This design was run with a modified .lib file in place of the original IHP SG13G2 PDK's. Gate delays, capacitances and power were changed (see the excerpt below), so these are not the results of the original IHP SG13G2. The PDK's .lef, .gds and wire RC files are unchanged.

<file path="src/rtl/viterbi_pkg.sv">
// Shared Viterbi constants, trellis helpers and the traceback FSM encoding.
package viterbi_pkg;

    localparam int K_DEF        = 3;
    localparam int TBL_DEF      = 15;
    localparam int PM_WIDTH_DEF = 8;

    typedef enum logic {
        RUN   = 1'b0,
        FLUSH = 1'b1
    } fsm_t;

    function automatic int ns(input int k);
        return 1 << (k - 1);
    endfunction

    // Predecessor of next-state s given its decision bit d: {s[K-3:0], d}.
    function automatic int pred_idx(input int s, input logic d, input int k);
        return ((s << 1) | int'(d)) & (ns(k) - 1);
    endfunction

endpackage

</file>
<file path="src/rtl/tbu_argmin.sv">
// Combinational minimum-index tree over NS unsigned metrics; ties go to the lowest index.
module tbu_argmin #(
    parameter int NS = 4,
    parameter int W  = 8,
    parameter int IW = $clog2(NS)
) (
    input  logic [NS*W-1:0] i_pm,
    output logic [IW-1:0]   o_idx
);
    localparam int LG = $clog2(NS);

    for (genvar l = 0; l <= LG; l++) begin : g_lvl
        localparam int N = NS >> l;
        logic [N*W-1:0]  w_v;
        logic [N*IW-1:0] w_x;

        if (l == 0) begin : g_leaf
            assign w_v = i_pm;
            for (genvar i = 0; i < N; i++) begin : g_i
                assign w_x[i*IW +: IW] = IW'(i);
            end
        end else begin : g_node
            for (genvar i = 0; i < N; i++) begin : g_i
                logic [W-1:0] w_a, w_b;
                logic         w_pick_b;
                assign w_a = g_lvl[l-1].w_v[(2*i)*W +: W];
                assign w_b = g_lvl[l-1].w_v[(2*i+1)*W +: W];
                // Left child always holds the lower indices, so only a strict win moves right.
                assign w_pick_b = (w_b < w_a);
                assign w_v[i*W +: W]   = w_pick_b ? w_b : w_a;
                assign w_x[i*IW +: IW] = w_pick_b ? g_lvl[l-1].w_x[(2*i+1)*IW +: IW]
                                                  : g_lvl[l-1].w_x[(2*i)*IW +: IW];
            end
        end
    end

    assign o_idx = g_lvl[LG].w_x;

endmodule

</file>
<file path="src/rtl/tbu_flush.sv">
// Register-exchange traceback unit with frame-end survivor drain.
// Define TBU_TAIL_TERM_EN to drain the state-0 survivor (zero-tailed encoder) instead of the best one.
module tbu_flush
    import viterbi_pkg::*;
#(
    parameter int K        = K_DEF,
    parameter int TBL      = TBL_DEF,
    parameter int PM_WIDTH = PM_WIDTH_DEF,
    parameter int CNT_W    = 7
) (
    input  logic                        clk,
    input  logic                        rst_n,
    input  logic                        valid_i,
    output logic                        ready_o,
    input  logic                        last_i,
    input  logic [ns(K)-1:0]            dec_bits_i,
    input  logic [ns(K)*PM_WIDTH-1:0]   pm_i,
    output logic                        data_o,
    output logic                        valid_o,
    output logic                        last_o,
    output logic                        busy_o
);
    localparam int               NS    = ns(K);
    localparam int               IW    = K - 1;
    localparam logic [CNT_W-1:0] TBL_C = CNT_W'(TBL);
    localparam logic [CNT_W-1:0] ONE_C = CNT_W'(1);

    fsm_t                    r_state, w_state_nxt;
    logic [NS-1:0][TBL-1:0]  r_path, w_path_nxt;
    logic [CNT_W-1:0]        r_n, w_n_inc, r_rem, w_rem_ld;
    logic [TBL-1:0]          r_drain, w_drain_ld, w_sel_path;
    logic [IW-1:0]           w_best, w_sel;
    logic                    w_acc, w_full;
    logic                    r_data, r_valid, r_last;
    logic                    w_data_nxt, w_valid_nxt, w_last_nxt;

    assign ready_o = rst_n && (r_state == RUN);
    assign busy_o  = (r_state == FLUSH);
    assign w_acc   = valid_i && ready_o;

    for (genvar s = 0; s < NS; s++) begin : g_surv
        localparam logic [IW-1:0] S_IDX = IW'(s);
        logic [IW-1:0] w_pred;
        assign w_pred        = IW'(pred_idx(s, dec_bits_i[s], K));
        assign w_path_nxt[s] = {r_path[w_pred][TBL-2:0], S_IDX[IW-1]};
    end

    tbu_argmin #(
        .NS (NS),
        .W  (PM_WIDTH),
        .IW (IW)
    ) u_argmin (
        .i_pm  (pm_i),
        .o_idx (w_best)
    );

`ifdef TBU_TAIL_TERM_EN
    assign w_sel = '0;
`else
    assign w_sel = w_best;
`endif

    assign w_n_inc    = (r_n == TBL_C) ? TBL_C : r_n + ONE_C;
    assign w_full     = (w_n_inc == TBL_C);
    assign w_sel_path = w_path_nxt[w_sel];
    assign w_rem_ld   = w_full ? TBL_C - ONE_C : w_n_inc;
    // Left-align the undelivered window so the drain always shifts out of the MSB.
    assign w_drain_ld = w_sel_path << (TBL_C - w_rem_ld);

    always_comb begin
        w_state_nxt = r_state;
        w_valid_nxt = 1'b0;
        w_data_nxt  = r_data;
        w_last_nxt  = 1'b0;
        if (r_state == RUN) begin
            if (w_acc) begin
                if (w_full) begin
                    w_valid_nxt = 1'b1;
                    w_data_nxt  = w_path_nxt[w_best][TBL-1];
                end
                if (last_i) w_state_nxt = FLUSH;
            end
        end else begin
            if (r_rem != '0) begin
                w_valid_nxt = 1'b1;
                w_data_nxt  = r_drain[TBL-1];
                w_last_nxt  = (r_rem == ONE_C);
            end
            if (r_rem <= ONE_C) w_state_nxt = RUN;
        end
    end

    always_ff @(posedge clk or negedge rst_n) begin
        if (!rst_n) begin
            r_state <= RUN;
            r_path  <= '0;
            r_n     <= '0;
            r_rem   <= '0;
            r_drain <= '0;
            r_data  <= 1'b0;
            r_valid <= 1'b0;
            r_last  <= 1'b0;
        end else begin
            r_state <= w_state_nxt;
            r_data  <= w_data_nxt;
            r_valid <= w_valid_nxt;
            r_last  <= w_last_nxt;
            if (r_state == RUN) begin
                if (w_acc) begin
                    r_path <= w_path_nxt;
                    r_n    <= w_n_inc;
                    if (last_i) begin
                        r_drain <= w_drain_ld;
                        r_rem   <= w_rem_ld;
                    end
                end
            end else begin
                r_drain <= r_drain << 1;
                if (r_rem != '0) r_rem <= r_rem - ONE_C;
                if (r_rem <= ONE_C) begin
                    r_path <= '0;
                    r_n    <= '0;
                end
            end
        end
    end

    assign data_o  = r_data;
    assign valid_o = r_valid;
    assign last_o  = r_last;

endmodule

</file>
<file path="config.mk">
export PLATFORM = ihp-sg13g2
export DESIGN_NAME = tbu_flush
export DESIGN_NICKNAME = d
export VERILOG_FILES = /design/src/rtl/viterbi_pkg.sv /design/src/rtl/tbu_argmin.sv /design/src/rtl/tbu_flush.sv
export SDC_FILE = /design/constraint.sdc
export NUM_CORES = 1
export LEC_CHECK = 0
export CORE_UTILIZATION = 59
export CTS_BUF_LIST = sg13g2_buf_4 sg13g2_buf_8
export DETAILED_ROUTE_END_ITERATION = 7
export DONT_BUFFER_PORTS = 1
export LIB_FILES = /design/modified/sg13g2_stdcell_typ_1p20V_25C.lib
export PLACE_DENSITY_LB_ADDON = 0.05
export SYNTH_ARGS = -nofsm -noshare
export SYNTH_HDL_FRONTEND = slang
export SYNTH_SLANG_ARGS = --single-unit
</file>
<file path="constraint.sdc">
create_clock -name clk -period 4.8 [get_ports clk]
set_input_delay 0.96 -clock clk [delete_from_list [all_inputs] [get_ports clk]]
set_output_delay 0.96 -clock clk [all_outputs]
set_load 0.01 [all_outputs]
</file>
<file path="ihp-sg13g2_excerpts/config.mk">
# Some lines of ihp-sg13g2/config.mk
# A value set with ?= is a default, which the design's own settings replace.
export DONT_USE_CELLS += \
sg13g2_lgcp_1 \
sg13g2_sighold \
sg13g2_slgcp_1 \
sg13g2_dfrbp_2
export IO_PLACER_V ?= Metal2
export IO_PLACER_H ?= Metal3
export CORE_MARGIN ?= 17.5
export PLACE_DENSITY ?= 0.65
export MIN_ROUTING_LAYER    ?= Metal2
export MAX_ROUTING_LAYER    ?= Metal5
</file>
<file path="ihp-sg13g2_excerpts/tech.lef">
# Some lines of ihp-sg13g2/lef/sg13g2_tech.lef
LAYER Metal1
  TYPE ROUTING ;
  DIRECTION HORIZONTAL ;
  PITCH 0.42 ;
  WIDTH 0.16 ;
END Metal1
LAYER Metal2
  TYPE ROUTING ;
  DIRECTION VERTICAL ;
  PITCH 0.48 ;
  WIDTH 0.20 ;
END Metal2
LAYER Metal3
  TYPE ROUTING ;
  DIRECTION HORIZONTAL ;
  PITCH 0.42 ;
  WIDTH 0.20 ;
END Metal3
LAYER Metal4
  TYPE ROUTING ;
  DIRECTION VERTICAL ;
  PITCH 0.48 ;
  WIDTH 0.20 ;
END Metal4
LAYER Metal5
  TYPE ROUTING ;
  DIRECTION HORIZONTAL ;
  PITCH 0.42 ;
  WIDTH 0.20 ;
END Metal5
# Some lines of ihp-sg13g2/lef/sg13g2_stdcell.lef
SITE CoreSite
  CLASS CORE ;
  SIZE 0.48 BY 3.78 ;
END CoreSite
</file>
<file path="ihp-sg13g2_excerpts/setRC.tcl">
# Some lines of ihp-sg13g2/setRC.tcl
# Resistance in kohm and capacitance in pF, per um of wire. Final timing uses extracted values instead.
set_layer_rc -layer Metal2 -resistance 2.53519E-03 -capacitance 1.69121E-04
set_layer_rc -layer Metal3 -resistance 1.54329E-03 -capacitance 1.82832E-04
set_layer_rc -layer Metal4 -resistance 6.31424E-04 -capacitance 1.66454E-04
set_layer_rc -layer Metal5 -resistance 6.84051E-04 -capacitance 8.57431E-05
set_wire_rc -signal -resistance 2.07259E-03 -capacitance 1.73072E-04
set_wire_rc -clock -resistance 2.48603E-03 -capacitance 1.44812E-04
</file>
<file path="ihp-sg13g2_excerpts/modified/cells.lib">
/* modified .lib: these are not the original PDK's values */
/* An excerpt, not the whole library; the values are the modified ones that the flow read. It holds,
   for a selection of cell families, the type with the most total area after synthesis (run 1). Some
   cells of the worst setup path after synthesis (run 1) are included. Some of that path's arcs have
   their delay table, with only the index points near the path's slews and loads. Of an arc's
   conditions, only those that set its delay on the path are kept. Further tables are examples, with
   their first few index points only. Other cells, attributes and tables are omitted. */
/* /design/modified/sg13g2_stdcell_typ_1p20V_25C.lib (modified) */
library (sg13g2_stdcell_typ_1p20V_25C) {
  delay_model : table_lookup;
  capacitive_load_unit (1,pf);
  leakage_power_unit : "1pW";
  time_unit : "1ns";
  voltage_unit : "1V";
  input_threshold_pct_fall : 50;
  input_threshold_pct_rise : 50;
  nom_voltage : 1.2;
  output_threshold_pct_fall : 50;
  output_threshold_pct_rise : 50;
  slew_lower_threshold_pct_fall : 20;
  slew_lower_threshold_pct_rise : 20;
  slew_upper_threshold_pct_fall : 80;
  slew_upper_threshold_pct_rise : 80;
  power_lut_template (POWER_7x7ds1) {
    variable_1 : input_transition_time;
    variable_2 : total_output_net_capacitance;
  }
  lu_table_template (TIMING_DELAY_7x7ds1) {
    variable_1 : input_net_transition;
    variable_2 : total_output_net_capacitance;
  }
  power_lut_template (passive_POWER_7x1ds1) {
    variable_1 : input_transition_time;
  }
  cell (sg13g2_a221oi_1) {
    area : 14.5152;
    cell_leakage_power : 78.928;
    pin (Y) {
      direction : "output";
      function : "!((A1*A2)+(B1*B2)+C1)";
      max_capacitance : 0.3;
      timing () {
        related_pin : "B1";
        timing_sense : negative_unate;
        timing_type : combinational;
        when : "(A1 * !A2 * B2 * !C1)";
        cell_rise (TIMING_DELAY_7x7ds1) {
          index_1 ("0.0186, 0.0966, 0.174");
          index_2 ("0.001, 0.0234");
          values ( \
            "0.144108, 0.44731", \
            "0.184379, 0.492185", \
            "0.213795, 0.531395" \
          );
        }
      }
    }
    pin (A1) {
      direction : "input";
      capacitance : 0.00225458;
    }
    pin (A2) {
      direction : "input";
      capacitance : 0.00228188;
    }
    pin (B1) {
      direction : "input";
      capacitance : 0.00222264;
    }
    pin (B2) {
      direction : "input";
      capacitance : 0.00229565;
    }
    pin (C1) {
      direction : "input";
      capacitance : 0.00217048;
    }
  }
  cell (sg13g2_and2_1) {
    area : 9.072;
    cell_leakage_power : 134.858;
    pin (X) {
      direction : "output";
      function : "(A*B)";
      max_capacitance : 0.3;
      timing () {
        related_pin : "A";
        timing_sense : positive_unate;
        timing_type : combinational;
        cell_rise (TIMING_DELAY_7x7ds1) {
          index_1 ("0.0186, 0.0966, 0.174");
          index_2 ("0.001, 0.0234");
          values ( \
            "0.08022, 0.163449", \
            "0.11917, 0.203576", \
            "0.144729, 0.230136" \
          );
        }
      }
    }
    pin (A) {
      direction : "input";
      capacitance : 0.00266969;
    }
    pin (B) {
      direction : "input";
      capacitance : 0.00266293;
    }
  }
  cell (sg13g2_buf_1) {
    area : 7.2576;
    cell_leakage_power : 79.4282;
    pin (X) {
      direction : "output";
      function : "A";
      max_capacitance : 0.3;
    }
    pin (A) {
      direction : "input";
      capacitance : 0.00178808;
    }
  }
  cell (sg13g2_buf_8) {
    area : 23.5872;
    pin (X) {
      direction : "output";
      function : "A";
      max_capacitance : 2.4;
      timing () {
        related_pin : "A";
        timing_sense : positive_unate;
        timing_type : combinational;
        cell_rise (TIMING_DELAY_7x7ds1) {
          index_1 ("0.174, 0.3294");
          index_2 ("0.001, 0.1872");
          values ( \
            "0.178597, 0.293327", \
            "0.232304, 0.353773" \
          );
        }
      }
    }
    pin (A) {
      direction : "input";
      capacitance : 0.00676697;
    }
  }
  cell (sg13g2_dfrbpq_1) {
    area : 48.9888;
    cell_leakage_power : 275.679;
    pin (Q) {
      direction : "output";
      function : "IQ";
      max_capacitance : 0.3;
      timing () {
        related_pin : "CLK";
        timing_sense : non_unate;
        timing_type : rising_edge;
        cell_rise (TIMING_DELAY_7x7ds1) {
          index_1 ("0.0186, 0.0966, 0.174");
          index_2 ("0.001, 0.0234");
          values ( \
            "0.237594, 0.336765", \
            "0.294702, 0.394747", \
            "0.333719, 0.43358" \
          );
        }
      }
    }
    pin (CLK) {
      direction : "input";
      capacitance : 0.00213265;
      internal_power () {
        rise_power (passive_POWER_7x1ds1) {
          index_1 ("0.0186, 0.0966, 0.174");
          values ( \
            "0.00684902, 0.00660951, 0.00662588" \
          );
        }
      }
    }
    pin (D) {
      direction : "input";
      capacitance : 0.00109311;
    }
    pin (RESET_B) {
      direction : "input";
      capacitance : 0.00391673;
    }
    ff (IQ,IQN) {
      clear : "RESET_B'";
      clocked_on : "CLK";
      next_state : "D";
    }
  }
  cell (sg13g2_inv_1) {
    area : 5.4432;
    cell_leakage_power : 53.5527;
    pin (Y) {
      direction : "output";
      function : "!(A)";
      max_capacitance : 0.3;
      timing () {
        related_pin : "A";
        timing_sense : negative_unate;
        timing_type : combinational;
        cell_rise (TIMING_DELAY_7x7ds1) {
          index_1 ("0.0186, 0.0966, 0.174");
          index_2 ("0.001, 0.0234");
          values ( \
            "0.020976, 0.0865948", \
            "0.0406301, 0.129927", \
            "0.0504485, 0.164251" \
          );
        }
      }
    }
    pin (A) {
      direction : "input";
      capacitance : 0.00255203;
    }
  }
  cell (sg13g2_mux2_1) {
    area : 18.144;
    cell_leakage_power : 194.608;
    pin (X) {
      direction : "output";
      function : "(!S*A0)+(S*A1)";
      max_capacitance : 0.3;
      internal_power () {
        related_pin : "S";
        rise_power (POWER_7x7ds1) {
          index_1 ("0.0186, 0.0966");
          index_2 ("0.001, 0.0234");
          values ( \
            "0.00980291, 0.010214", \
            "0.00970426, 0.0100945" \
          );
        }
      }
    }
    pin (A0) {
      direction : "input";
      capacitance : 0.00194638;
    }
    pin (A1) {
      direction : "input";
      capacitance : 0.00201923;
    }
    pin (S) {
      direction : "input";
      capacitance : 0.00353522;
    }
  }
  cell (sg13g2_mux4_1) {
    area : 38.1024;
    pin (X) {
      direction : "output";
      function : "(A0*(!S0*!S1))+(A1*(S0*!S1))+(A2*(!S0*S1))+(A3*(S0*S1))";
      max_capacitance : 0.3;
      timing () {
        related_pin : "S0";
        timing_sense : negative_unate;
        timing_type : combinational;
        when : "(A2 * !A3 * S1)";
        cell_fall (TIMING_DELAY_7x7ds1) {
          index_1 ("0.0186, 0.0966, 0.174");
          index_2 ("0.001, 0.0234");
          values ( \
            "0.278614, 0.394364", \
            "0.335232, 0.45078", \
            "0.37135, 0.486772" \
          );
        }
      }
    }
    pin (A0) {
      direction : "input";
      capacitance : 0.00194768;
    }
    pin (A1) {
      direction : "input";
      capacitance : 0.00193182;
    }
    pin (A2) {
      direction : "input";
      capacitance : 0.00194674;
    }
    pin (A3) {
      direction : "input";
      capacitance : 0.00198997;
    }
    pin (S0) {
      direction : "input";
      capacitance : 0.00577415;
    }
    pin (S1) {
      direction : "input";
      capacitance : 0.00351263;
    }
  }
  cell (sg13g2_nand2_1) {
    area : 7.2576;
    cell_leakage_power : 77.1833;
    pin (Y) {
      direction : "output";
      function : "!(A*B)";
      max_capacitance : 0.3;
      internal_power () {
        related_pin : "B";
        rise_power (POWER_7x7ds1) {
          index_1 ("0.0186, 0.0966, 0.174");
          index_2 ("0.001, 0.0234");
          values ( \
            "0.0012468, 0.0013411", \
            "0.00114929, 0.00125409", \
            "0.00122365, 0.00121467" \
          );
        }
      }
    }
    pin (A) {
      direction : "input";
      capacitance : 0.00256848;
    }
    pin (B) {
      direction : "input";
      capacitance : 0.00265053;
    }
  }
  cell (sg13g2_nand3_1) {
    area : 9.072;
    pin (Y) {
      direction : "output";
      function : "!(A*B*C)";
      max_capacitance : 0.3;
      timing () {
        related_pin : "A";
        timing_sense : negative_unate;
        timing_type : combinational;
        cell_fall (TIMING_DELAY_7x7ds1) {
          index_1 ("0.0186, 0.0966, 0.174, 0.3294");
          index_2 ("0.001, 0.0234");
          values ( \
            "0.0439296, 0.180243", \
            "0.0694206, 0.217081", \
            "0.0856332, 0.252329", \
            "0.108146, 0.311207" \
          );
        }
      }
    }
    pin (A) {
      direction : "input";
      capacitance : 0.002563;
    }
    pin (B) {
      direction : "input";
      capacitance : 0.00267845;
    }
    pin (C) {
      direction : "input";
      capacitance : 0.00265146;
    }
  }
  cell (sg13g2_nor2_1) {
    area : 7.2576;
    cell_leakage_power : 81.265;
    pin (Y) {
      direction : "output";
      function : "!(A+B)";
      max_capacitance : 0.3;
      timing () {
        related_pin : "A";
        timing_sense : negative_unate;
        timing_type : combinational;
        cell_rise (TIMING_DELAY_7x7ds1) {
          index_1 ("0.0186, 0.0966, 0.174");
          index_2 ("0.001, 0.0234, 0.039");
          values ( \
            "0.0612439, 0.252459, 0.383536", \
            "0.0957915, 0.297898, 0.429417", \
            "0.114563, 0.337546, 0.470742" \
          );
        }
      }
    }
    pin (A) {
      direction : "input";
      capacitance : 0.00319271;
    }
    pin (B) {
      direction : "input";
      capacitance : 0.00306501;
    }
  }
  cell (sg13g2_o21ai_1) {
    area : 9.072;
    cell_leakage_power : 58.2544;
    pin (Y) {
      direction : "output";
      function : "!((A1+A2)*B1)";
      max_capacitance : 0.3;
      timing () {
        related_pin : "A1";
        timing_sense : negative_unate;
        timing_type : combinational;
        cell_fall (TIMING_DELAY_7x7ds1) {
          index_1 ("0.0186, 0.0966, 0.174, 0.3294, 0.6408");
          index_2 ("0.001, 0.0234");
          values ( \
            "0.0519038, 0.15835", \
            "0.0819977, 0.197742", \
            "0.100672, 0.231054", \
            "0.124846, 0.285095", \
            "0.154103, 0.367873" \
          );
        }
      }
    }
    pin (A1) {
      direction : "input";
      capacitance : 0.00340527;
    }
    pin (A2) {
      direction : "input";
      capacitance : 0.00337401;
    }
    pin (B1) {
      direction : "input";
      capacitance : 0.00324173;
    }
  }
  cell (sg13g2_or2_1) {
    area : 9.072;
    cell_leakage_power : 82.7244;
    pin (X) {
      direction : "output";
      function : "(A+B)";
      max_capacitance : 0.3;
      timing () {
        related_pin : "A";
        timing_sense : positive_unate;
        timing_type : combinational;
        cell_rise (TIMING_DELAY_7x7ds1) {
          index_1 ("0.0186, 0.0966");
          index_2 ("0.001, 0.0234, 0.039");
          values ( \
            "0.052421, 0.113777, 0.15417", \
            "0.0869833, 0.148826, 0.189268" \
          );
        }
      }
    }
    pin (A) {
      direction : "input";
      capacitance : 0.00199969;
    }
    pin (B) {
      direction : "input";
      capacitance : 0.00186067;
    }
  }
  cell (sg13g2_xnor2_1) {
    area : 14.5152;
    cell_leakage_power : 116.86;
    pin (Y) {
      direction : "output";
      function : "!(A^B)";
      max_capacitance : 0.3;
      timing () {
        related_pin : "A";
        timing_sense : non_unate;
        timing_type : combinational;
        cell_rise (TIMING_DELAY_7x7ds1) {
          index_1 ("0.0186, 0.0966");
          index_2 ("0.001, 0.0234, 0.039");
          values ( \
            "0.055484, 0.190143, 0.281874", \
            "0.0835766, 0.222955, 0.315057" \
          );
        }
      }
    }
    pin (A) {
      direction : "input";
      capacitance : 0.00489096;
    }
    pin (B) {
      direction : "input";
      capacitance : 0.00442683;
    }
  }
}
</file>
# results with the modified .lib
=== Use of the excerpt's cells after synthesis (run 1) ===
{| class="wikitable"
|+ Cells by type
! cell !! number !! total area (µm²)
|-
| dfrbpq_1 || 82 || 4017.1
|-
| mux2_1 || 61 || 1106.8
|-
| nand2_1 || 98 || 711.2
|-
| nand3_1 || 78 || 707.6
|-
| o21ai_1 || 70 || 635.0
|-
| a221oi_1 || 32 || 464.5
|-
| buf_1 || 54 || 391.9
|-
| mux4_1 || 10 || 381.0
|-
| nor2_1 || 45 || 326.6
|-
| inv_1 || 47 || 255.8
|-
| and2_1 || 25 || 226.8
|-
| buf_8 || 7 || 165.1
|-
| or2_1 || 8 || 72.6
|-
| xnor2_1 || 4 || 58.1
|-
| types not in the excerpt (21) || 228 || 2515.8
|-
| total || 849 || 12036.0
|}

=== Worst setup path after synthesis (run 1), arc by arc ===
OpenSTA, ideal clock, no wires.

* Path type: in2reg
* Arrival at the input port: 0.9600 ns

{| class="wikitable"
|+ Arc by arc
! cell !! timing arc !! edge in and out !! input slew (ns) !! output load (pF) !! arc delay (ns)
|-
| nand2b_1 || A_N->Y || fall->fall || 0.0000 || 0.0054 || 0.0739
|-
| a221oi_1 || B2->Y || fall->rise || 0.0461 || 0.0023 || 0.1956
|-
| a221oi_1 || B2->Y || rise->fall || 0.1516 || 0.0028 || 0.1562
|-
| buf_4 || A->X || fall->fall || 0.1089 || 0.0173 || 0.1741
|-
| buf_8 || A->X || fall->fall || 0.0473 || 0.0229 || 0.1275
|-
| a221oi_1 || B2->Y || fall->rise || 0.0379 || 0.0026 || 0.1944
|-
| nand3_1 || A->Y || rise->fall || 0.1557 || 0.0052 || 0.1123
|-
| a221oi_1 || B1->Y || fall->rise || 0.0894 || 0.0035 || 0.2149
|-
| o21ai_1 || A1->Y || rise->fall || 0.1722 || 0.0022 || 0.1075
|-
| a221oi_1 || B2->Y || fall->rise || 0.0576 || 0.0069 || 0.2634
|-
| buf_8 || A->X || rise->rise || 0.2353 || 0.0448 || 0.2274
|-
| buf_16 || A->X || rise->rise || 0.0674 || 0.0588 || 0.1376
|-
| mux4_1 || S0->X || rise->fall || 0.0462 || 0.0044 || 0.3164
|-
| a221oi_1 || B1->Y || fall->rise || 0.0614 || 0.0055 || 0.2279
|-
| o21ai_1 || A1->Y || rise->fall || 0.2106 || 0.0020 || 0.1122
|-
| a21o_1 || B1->X || fall->fall || 0.0612 || 0.0011 || 0.1633
|}

* Arrival time: 3.7646 ns
* Data required time: 4.6133 ns
* Path slack: 0.8487 ns

# results with the modified .lib
==> results.json, run 1 <==
{
  "report.final.setup_viol": 0,
  "synth_commonest_cells": "98 x nand2_1, 82 x dfrbpq_1, 78 x nand3_1",
  "hold_path.class": "reg2reg",
  "yosys.area.top_type": "dfrbpq_1",
  "dp.cells": 836,
  "firstDrtPassIters": 4,
  "post-place-ws_ps": -14.1,
  "cts_buffer_depth": 2,
  "synth-seq-cells": 82,
  "synth_nets": 889,
  "core_sq_mm": 0.0199,
  "required_ps": 4970,
  "leakage_nw": 388,
  "cap_violations": 0,
  "num_vias": 6123,
  "dr_wl_metal4_um": 1010,
  "drt-initial-drc-count": 453,
  "clk_pin_slew_ps": 50,
  "ios": 45,
  "cts_made_buffers": 17,
  "dp_hpwl_um": 18000,
  "drive_above_1_share_pct": 3.34,
  "seq_power_share_pct": 36.4,
  "final_util_pct": 61.0,
  "clock-sinks": 82,
  "antenna_cells": 0,
  "die_w_um": 178,
  "synth_cell_types": 35,
  "crit_path_start_kind": "primary input",
  "multi_input_comb_area_sq_mm": 0.00691,
  "critPathKind": "in2reg",
  "worstPathArrival_ps": 4690,
  "power_frac_comb_pct": 47.2,
  "slowest_stage": "a221oi_1",
  "grt_pass1_wl_um": 38400,
  "syn_area_sq_mm": 0.0120,
  "ant_nets": 0,
  "grt_pass1_vias": 6012,
  "cellPowerDensity_mw_per_mm2": 177,
  "wl_metal2_um": 12000,
  "slew_violations": 0,
  "crit_family": "compound AO/OA/AOI/OAI gates",
  "grt_max_degree": 84,
  "ys.flop_type": "dfrbpq_1",
  "status": "complete, but fails checks",
  "yosysWarnings": 1,
  "ir_worst_vdd_v": 0.00437,
  "grt-ovfl-total": 0,
  "drt-total-wl_um": 23600,
  "fin_crit_ps": 4520,
  "netlist.area_leader.share_pct": 33.4,
  "metal3_length_um": 10600,
  "vias_per_cell": 7.06,
  "clk_latency_ps": 350,
  "root_buffer": "buf_8",
  "antenna_found_initial": 0,
  "synth.most_common_cell": "nand2_1",
  "cts_repair_resize_count": 0,
  "cts_hold_buffers": 0,
  "track_usage_pct": 10.4,
  "setup_slack_ps": 279,
  "setup-tns-final_ps": 0,
  "critical_path.cell_chain": "nor2b_2 -> a221oi_1 -> a221oi_1 -> o21ai_1 -> a21o_1 -> a221oi_1 -> o21ai_1 -> a221oi_1 -> buf_2 -> buf_1 -> mux4_1 -> a221oi_1 -> o21ai_1 -> a21o_1",
  "final_cell_count_no_fill": 867,
  "drc": 0,
  "path_buf_inv": 2,
  "hold_viol": 0,
  "end_kind": "flop",
  "regArea_sq_mm": 0.00402,
  "dieHeight_um": 178,
  "yosysSeqAreaShare_pct": 33.4,
  "synthTopCellsByArea": "dfrbpq_1 33%, mux2_1 9.2%, nand2_1 5.9%, nand3_1 5.9%, o21ai_1 5.3%",
  "finish.instance_area_sq_mm": 0.0122,
  "syn_to_final_growth_pct": 1.09,
  "fin_nets": 895,
  "fin_crit_sh_pct": 94.2,
  "cp_max_fo": 8,
  "p_int_mw": 1.33,
  "p_switching_uw": 828,
  "clkPwrFrac_pct": 16.4,
  "initial_core_util_pct": 60.4,
  "post_drt_wl_per_cell_um": 27.3,
  "tightest_slew_ps": 707,
  "synthCells": 849,
  "swShare_pct": 38.4,
  "fanout_violations": 1,
  "violations": "fanout limit",
  "dieArea_sq_mm": 0.0316,
  "htree_levels": 4,
  "place.gp.congestion": 0.493,
  "placed_area_sq_mm": 0.0117,
  "cts_tree": "built",
  "cts_setup_buffers": 0,
  "slew_headroom_pct": 71.8,
  "taps": 0,
  "crit_top_cell": "a221oi_1",
  "port_buffers": 0,
  "clock.fmax_mhz": 221,
  "finClkSkew_ps": 12.1,
  "critPathMaxStageDelay_ps": 610,
  "avgSynthCellArea_sq_um": 14.2,
  "nFillCells": 1070,
  "rsz0062_at_grt": "false",
  "rows": 37
}
## layer usage
metal | global-route usage [%] | vias to the layer above | share of wire [%]
Metal1 | - | 3087 | -
Metal2 | 26.0 | 2834 | 51
Metal3 | 16.4 | 195 | 45
Metal4 | 0.114 | 7 | 4.3
Metal5 | 0 | - | 0.14
## power by group through the flow
stage          clock [mW]  combinational (mW)  sequential (mW)
2_1_floorplan           0               0.868            0.746
3_3_place_gp            0               0.988            0.788
3_5_place_dp            0                1.00            0.793
4_1_cts             0.364                1.01            0.785
5_1_grt             0.392                1.13            0.799
6_report            0.355                1.02            0.785
## state kept, by name, summed over array words and instances, names as in the netlist
register,count
r_path,50
r_drain,14
r_n,7
r_rem,7
busy_o,1
data_o,1
last_o,1
valid_o,1
## final cells by class
type | instances | share of cell area (%)
timing repair buffer | 69 | 4.13
multi-input combinational | 637 | 56.8
sequential | 82 | 33.0
inverter | 48 | 2.16
clock buffer | 17 | 3.30
clock inverter | 14 | 0.626
## through the flow
| step | hold WS [ps] | power, mW |
|---|---|---|
| 2_1_floorplan | 360 | 1.61 |
| 3_3_place_gp | 384 | 1.78 |
| 3_5_place_dp | 380 | 1.79 |
| 4_1_cts | 400 | 2.15 |
| 5_1_grt | 421 | 2.32 |
| 6_report | 398 | 2.16 |
## kinds of logic after synthesis
kind of cell / count (synthesis) / share of synthesized area (%)
DFF: 82 / 33.4
AOI/OAI and AO/OA: 174 / 15.2
buffers and inverters: 130 / 9.24
muxes: 76 / 13.2
xor gates and xnor gates: 7 / 0.844
and+or+nand+nor: 380 / 28.1
## worst register-to-register path, delay by kind of cell (launching register included)
kind	cells	stage delay (ps)
compound gates	4	830
buf+inv	1	300
flops	1	360
mux	1	250
simple gates	4	1040
## path summary, 6_finish.rpt
path	startpoint	end	cells after the start	slack, ps
min in group asynchronous	rst_n	r_path[22]	0	760
min	r_drain[1]	r_drain[1]	2	400
max reg2reg	r_n[5]	r_drain[12]	10	1850
max in group asynchronous	rst_n	valid_o	0	3970
min reg2reg	r_drain[1]	r_drain[1]	2	400
max	pm_i[11]	r_drain[12]	14	280
## cell usage in the layout, fill, tap and decap left out, types with 2 or more instances in the layout
cell type,count
and2_1,25
nor3_1,26
mux2_2,5
xor2_1,3
mux4_1,10
nand4_1,6
mux2_1,61
dfrbpq_1,82
nand2_1,98
nand2_2,2
a21o_1,10
nor4_1,10
nand3_1,78
and4_1,9
or2_1,8
nor2b_1,23
nand2b_1,18
and3_1,13
a221oi_1,32
nor2_1,45
nand3b_1,17
inv_1,61
xnor2_1,4
buf_8,17
a21oi_1,41
buf_1,68
o21ai_1,70
a22oi_1,20
Power figures use the tool's default switching activity.
==> run 2: changes to the inputs <==
==> constraint.sdc (replaced) <==
create_clock -name clk -period 4.7 [get_ports clk]
set_input_delay 0.94 -clock clk [delete_from_list [all_inputs] [get_ports clk]]
set_output_delay 0.94 -clock clk [all_outputs]
set_load 0.01 [all_outputs]
# results with the modified .lib
==> results.json, run 2 (synthesis results as in run 1) <==
{
  "fanout_violations": 1,
  "slowest_stage": "mux4_1",
  "required_ps": 4870,
  "taps": 0,
  "clk_latency_ps": 340,
  "clock-sinks": 82,
  "metal2_usage_pct": 25.0,
  "r2r-start": "r_n[5]",
  "dieHeight_um": 178,
  "metal3_length_um": 10700,
  "cts_hold_buffers": 0,
  "dp.cells": 836,
  "cts_tree": "built",
  "post_drt_wl_per_cell_um": 27.0,
  "port_buffers": 0,
  "crit_family": "compound AO/OA/AOI/OAI gates",
  "critPathKind": "in2reg",
  "final_common_cell": "nand2_1",
  "fin_nets": 901,
  "r2r-end": "r_drain[12]",
  "report.final.setup_viol": 0,
  "grtUsagemetal3_pct": 16.4,
  "ios": 45,
  "regMostFlops": "r_path",
  "rows": 37,
  "htree_levels": 4,
  "final_cell_count_no_fill": 873,
  "num_vias": 6192,
  "grt-ovfl-total": 0,
  "rrSetupSlack_ps": 1710,
  "critical_path.cell_chain": "nand2b_1 -> a221oi_1 -> a221oi_1 -> buf_1 -> a221oi_1 -> and3_1 -> a221oi_1 -> and4_1 -> a221oi_1 -> buf_2 -> buf_2 -> mux4_1 -> a221oi_1 -> o21ai_1 -> a21o_1",
  "clk_pin_slew_ps": 50,
  "die_w_um": 178,
  "nFillCells": 1094,
  "syn_to_final_growth_pct": 1.46,
  "end_kind": "flop",
  "rsz0062_at_grt": "false",
  "wl_metal2_um": 11900,
  "drive_above_1_share_pct": 3.44,
  "dp_hpwl_um": 18000,
  "grt_pass1_vias": 6058,
  "use_metal4_pct": 0.0571,
  "largest_register_ffs": 50,
  "path_buf_inv": 3,
  "cellPowerDensity_mw_per_mm2": 180,
  "fin_crit_sh_pct": 92.8,
  "worstPathArrival_ps": 4530,
  "ir_worst_vdd_v": 0.00310,
  "drt-total-wl_um": 23600,
  "cap_violations": 0,
  "fin_crit_ps": 4360,
  "hold_start": "r_drain[1]",
  "antenna_found_initial": 0,
  "antenna_cells": 0,
  "cts_made_buffers": 17,
  "cp_max_fo": 7,
  "slew_headroom_pct": 79.2,
  "violations": "fanout limit",
  "crit_top_cell": "a221oi_1",
  "cts_buffer_depth": 2,
  "crit_path_start_kind": "primary input",
  "tightest_slew_ps": 522,
  "holdPathStages": 2,
  "drc": 0,
  "firstDrtPassIters": 5,
  "critPathMaxStageDelay_ps": 410,
  "finClkSkew_ps": 7.95,
  "track_usage_pct": 10.1,
  "drt-initial-drc-count": 448,
  "finish.instance_area_sq_mm": 0.0122,
  "leakage_nw": 384,
  "grt_pass1_wl_um": 37700,
  "vias_per_cell": 7.09,
  "hold_path.class": "reg2reg",
  "initial_core_util_pct": 60.4,
  "dieArea_sq_mm": 0.0316,
  "ant_nets": 0,
  "ff2ff_path_depth": 10,
  "status": "complete, but fails checks",
  "grt_busiest_layer": "Metal2",
  "hold_viol": 0,
  "holdPathEnd": "r_drain[1]",
  "root_buffer": "buf_8",
  "placed_area_sq_mm": 0.0117,
  "clock.fmax_mhz": 229,
  "reg.largest.list": "r_path: 50 flops, r_drain: 14 flops",
  "place.gp.congestion": 0.500,
  "slew_violations": 0,
  "mostFrequentLayoutCells": "98 x nand2_1, 82 x dfrbpq_1, 78 x nand3_1, 73 x buf_1, 70 x o21ai_1",
  "grt_max_degree": 84,
  "dr_wl_metal4_um": 952,
  "core_sq_mm": 0.0199
}
[run 2: cell count changes in the layout (fill, tap and decap cells not counted), sizes merged]
cell | before | now
buf | 86 | 92
[run 2: area by class of cell]
class                   instances  area (sq um)  area share (%)
multi-input cells             637          6910            56.6
flip-flops and latches         82          4020            32.9
repair buffers                 75           548            4.49
clock buffers                  17           401            3.28
inverters                      48           263            2.15
clock inverters                14          76.2           0.624
[run 2: per-stage QoR]
step	hold slack (ps)	total power [mW]	util (%)	worst slack, ps	setup TNS (ps)
2_1_floorplan	360	1.65	-	769	0
3_3_place_gp	382	1.81	58.6	-23.0	-24.3
3_5_place_dp	386	1.83	58.6	-157	-661
4_1_cts	405	2.20	61.0	214	0
5_1_grt	427	2.37	61.3	9.32	0
6_report	398	2.20	61.3	340	0
[run 2: timing repair]
item,in CTS,in global routing
resized for setup,0,0
setup endpoints to repair,0,7
setup buffers,0,6
[run 2: power by group]
group	switching [mW]	internal (mW)
logic	0.593	0.450
clock network	0.169	0.190
registers	0.0791	0.721
[run 2: routing by layer]
| layer | share of wire, % | vias to the layer above |
|---|---|---|
| Metal2 | 51 | 2874 |
| Metal1 | - | 3100 |
| Metal4 | 4.0 | 4 |
| Metal3 | 45 | 214 |
| Metal5 | 0.13 | - |
[run 2: worst reg2reg max path, stage delays in order, from the launching register on]
cell and delay (ps):
dfrbpq_1 350, nor3_1 420, and4_1 350, nor2_1 240, buf_1 280, nand2_1 60, a21oi_1 90, mux2_2 270
a221oi_1 420, o21ai_1 150, a21o_1 190
[run 2: worst max-delay path by stage]
stage,from,end,slack [ps],cells after the start
2_1_floorplan,pm_i[24],r_drain[12],770,16
3_3_place_gp,pm_i[27],r_drain[12],-20,15
3_5_place_dp,pm_i[27],r_drain[12],-160,15
4_1_cts,pm_i[27],r_drain[12],210,15
5_1_grt,pm_i[24],r_drain[12],9,15
6_report,pm_i[24],r_drain[12],340,15
==> run 3: changes to the inputs <==
==> constraint.sdc (replaced) <==
create_clock -name clk -period 5.3 [get_ports clk]
set_input_delay 1.06 -clock clk [delete_from_list [all_inputs] [get_ports clk]]
set_output_delay 1.06 -clock clk [all_outputs]
set_load 0.01 [all_outputs]
# results with the modified .lib
==> results.json, run 3 (synthesis results as in run 1) <==
{
  "crit_path_start_kind": "primary input",
  "cts_repair_resize_count": 0,
  "post_drt_wl_per_cell_um": 28.1,
  "nFillCells": 1090,
  "cts_tree": "built",
  "drt-total-wl_um": 24200,
  "status": "complete, but fails checks",
  "port_buffers": 0,
  "drt-initial-drc-count": 413,
  "end_kind": "flop",
  "grt_pass1_vias": 6212,
  "fanout_violations": 1,
  "wl_metal2_um": 12500,
  "fin_crit_sh_pct": 86.2,
  "critPathKind": "in2reg",
  "die_w_um": 178,
  "regMostFlops": "r_path",
  "slew_violations": 0,
  "slowest_stage": "buf_2",
  "cts_buffer_depth": 2,
  "cellPowerDensity_mw_per_mm2": 162,
  "dieHeight_um": 178,
  "root_buffer": "buf_8",
  "dp.cells": 831,
  "initial_core_util_pct": 60.4,
  "critical_path.cell_chain": "nand2b_1 -> a221oi_1 -> a221oi_1 -> buf_1 -> a221oi_1 -> and3_1 -> a221oi_1 -> and4_1 -> a221oi_1 -> buf_2 -> mux4_1 -> a221oi_1 -> o21ai_1 -> a21o_1",
  "fin_crit_ps": 4570,
  "cts_made_buffers": 17,
  "cts_setup_buffers": 0,
  "largest_register_ffs": 50,
  "antenna_found_initial": 0,
  "grt_max_degree": 84,
  "dr_wl_metal4_um": 941,
  "grt-ovfl-total": 0,
  "clk_latency_ps": 340,
  "cp_max_fo": 8,
  "firstDrtPassIters": 4,
  "post-place-ws_ps": 436,
  "drive_above_1_share_pct": 3.48,
  "drc": 0,
  "metal3_length_um": 10700,
  "rsz0062_at_grt": "false",
  "syn_to_final_growth_pct": 0.799,
  "setup_slack_ps": 730,
  "required_ps": 5460,
  "worstPathArrival_ps": 4730,
  "htree_levels": 4,
  "leakage_nw": 389,
  "crit_family": "compound AO/OA/AOI/OAI gates",
  "num_vias": 6160,
  "dp_hpwl_um": 18700,
  "ios": 45,
  "rows": 37,
  "place.gp.congestion": 0.490,
  "cts_hold_buffers": 0,
  "tightest_slew_ps": 590,
  "core_sq_mm": 0.0199,
  "path_buf_inv": 2,
  "violations": "fanout limit",
  "fin_nets": 890,
  "hold_viol": 0,
  "rrSetupSlack_ps": 2370,
  "reg.largest.list": "r_path: 50 flops, r_drain: 14 flops",
  "dieArea_sq_mm": 0.0316,
  "mostFrequentLayoutCells": "98 x nand2_1, 82 x dfrbpq_1, 78 x nand3_1, 70 x o21ai_1, 62 x buf_1",
  "grt_pass1_wl_um": 39500,
  "critPathMaxStageDelay_ps": 410,
  "slew_headroom_pct": 76.5,
  "track_usage_pct": 10.5,
  "clock.fmax_mhz": 219,
  "vias_per_cell": 7.15,
  "clock-sinks": 82,
  "hold_path.class": "reg2reg",
  "antenna_cells": 0,
  "ant_nets": 0,
  "final_cell_count_no_fill": 862,
  "final_common_cell": "nand2_1",
  "clk_pin_slew_ps": 50,
  "ir_worst_vdd_v": 0.00275,
  "report.final.setup_viol": 0,
  "crit_top_cell": "a221oi_1",
  "finClkSkew_ps": 10.1,
  "setup-tns-final_ps": 0,
  "cap_violations": 0,
  "taps": 0
}
[run 3: cell count changes in the layout (fill, tap and decap cells not counted)]
cell	change
buf_1	-11
[run 3: metal layers]
layer   global-route usage, %  up-vias  share of wire, %
Metal5                      0        -              0.23
Metal1                      -     3075                 -
Metal3                   16.7      217                44
Metal4                  0.171       10               3.9
Metal2                   26.2     2858                52
[run 3: final cells by class]
type / instances / area, sq um / area share [%]
Clock inverter: 14 / 76.2 / 0.628
Multi-Input combinational cell: 637 / 6910 / 56.9
Clock buffer: 17 / 401 / 3.30
Inverter: 48 / 263 / 2.17
Sequential cell: 82 / 4020 / 33.1
Timing Repair Buffer: 64 / 468 / 3.86
[run 3: power breakdown]
part	internal, mW	switching [mW]
Sequential	0.639	0.0687
Combinational	0.397	0.535
Clock	0.168	0.153
Total	1.20	0.757
[run 3: final timing paths]
kind,to,cells after the start,start
max,r_drain[12],14,pm_i[24]
min,r_drain[1],2,r_drain[1]
max reg2reg,r_drain[12],10,r_n[5]
min reg2reg,r_drain[1],2,r_drain[1]
max in group asynchronous,r_n[0],0,rst_n
min in group asynchronous,r_path[17],0,rst_n
[run 3: through the flow]
stage / power, mW / instance area (sq um) / hold slack (ps) / utilization (%)
2_1_floorplan: 1.46 / 12000 / 360 / -
5_1_grt: 2.10 / 12100 / 428 / 60.9
3_3_place_gp: 1.61 / 11700 / 379 / 58.5
3_5_place_dp: 1.63 / 11700 / 385 / 58.5
4_1_cts: 1.95 / 12100 / 405 / 60.9
6_report: 1.96 / 12100 / 398 / 60.9
[run 3: worst register-to-register path: stages (launching register included)]
cell and delay [ps]:
dfrbpq_1 350, nor3_1 430, and4_1 330, nor2_1 240, buf_1 270, nand2_1 60
a21oi_1 90, mux2_2 260, a221oi_1 390, o21ai_1 140, a21o_1 190
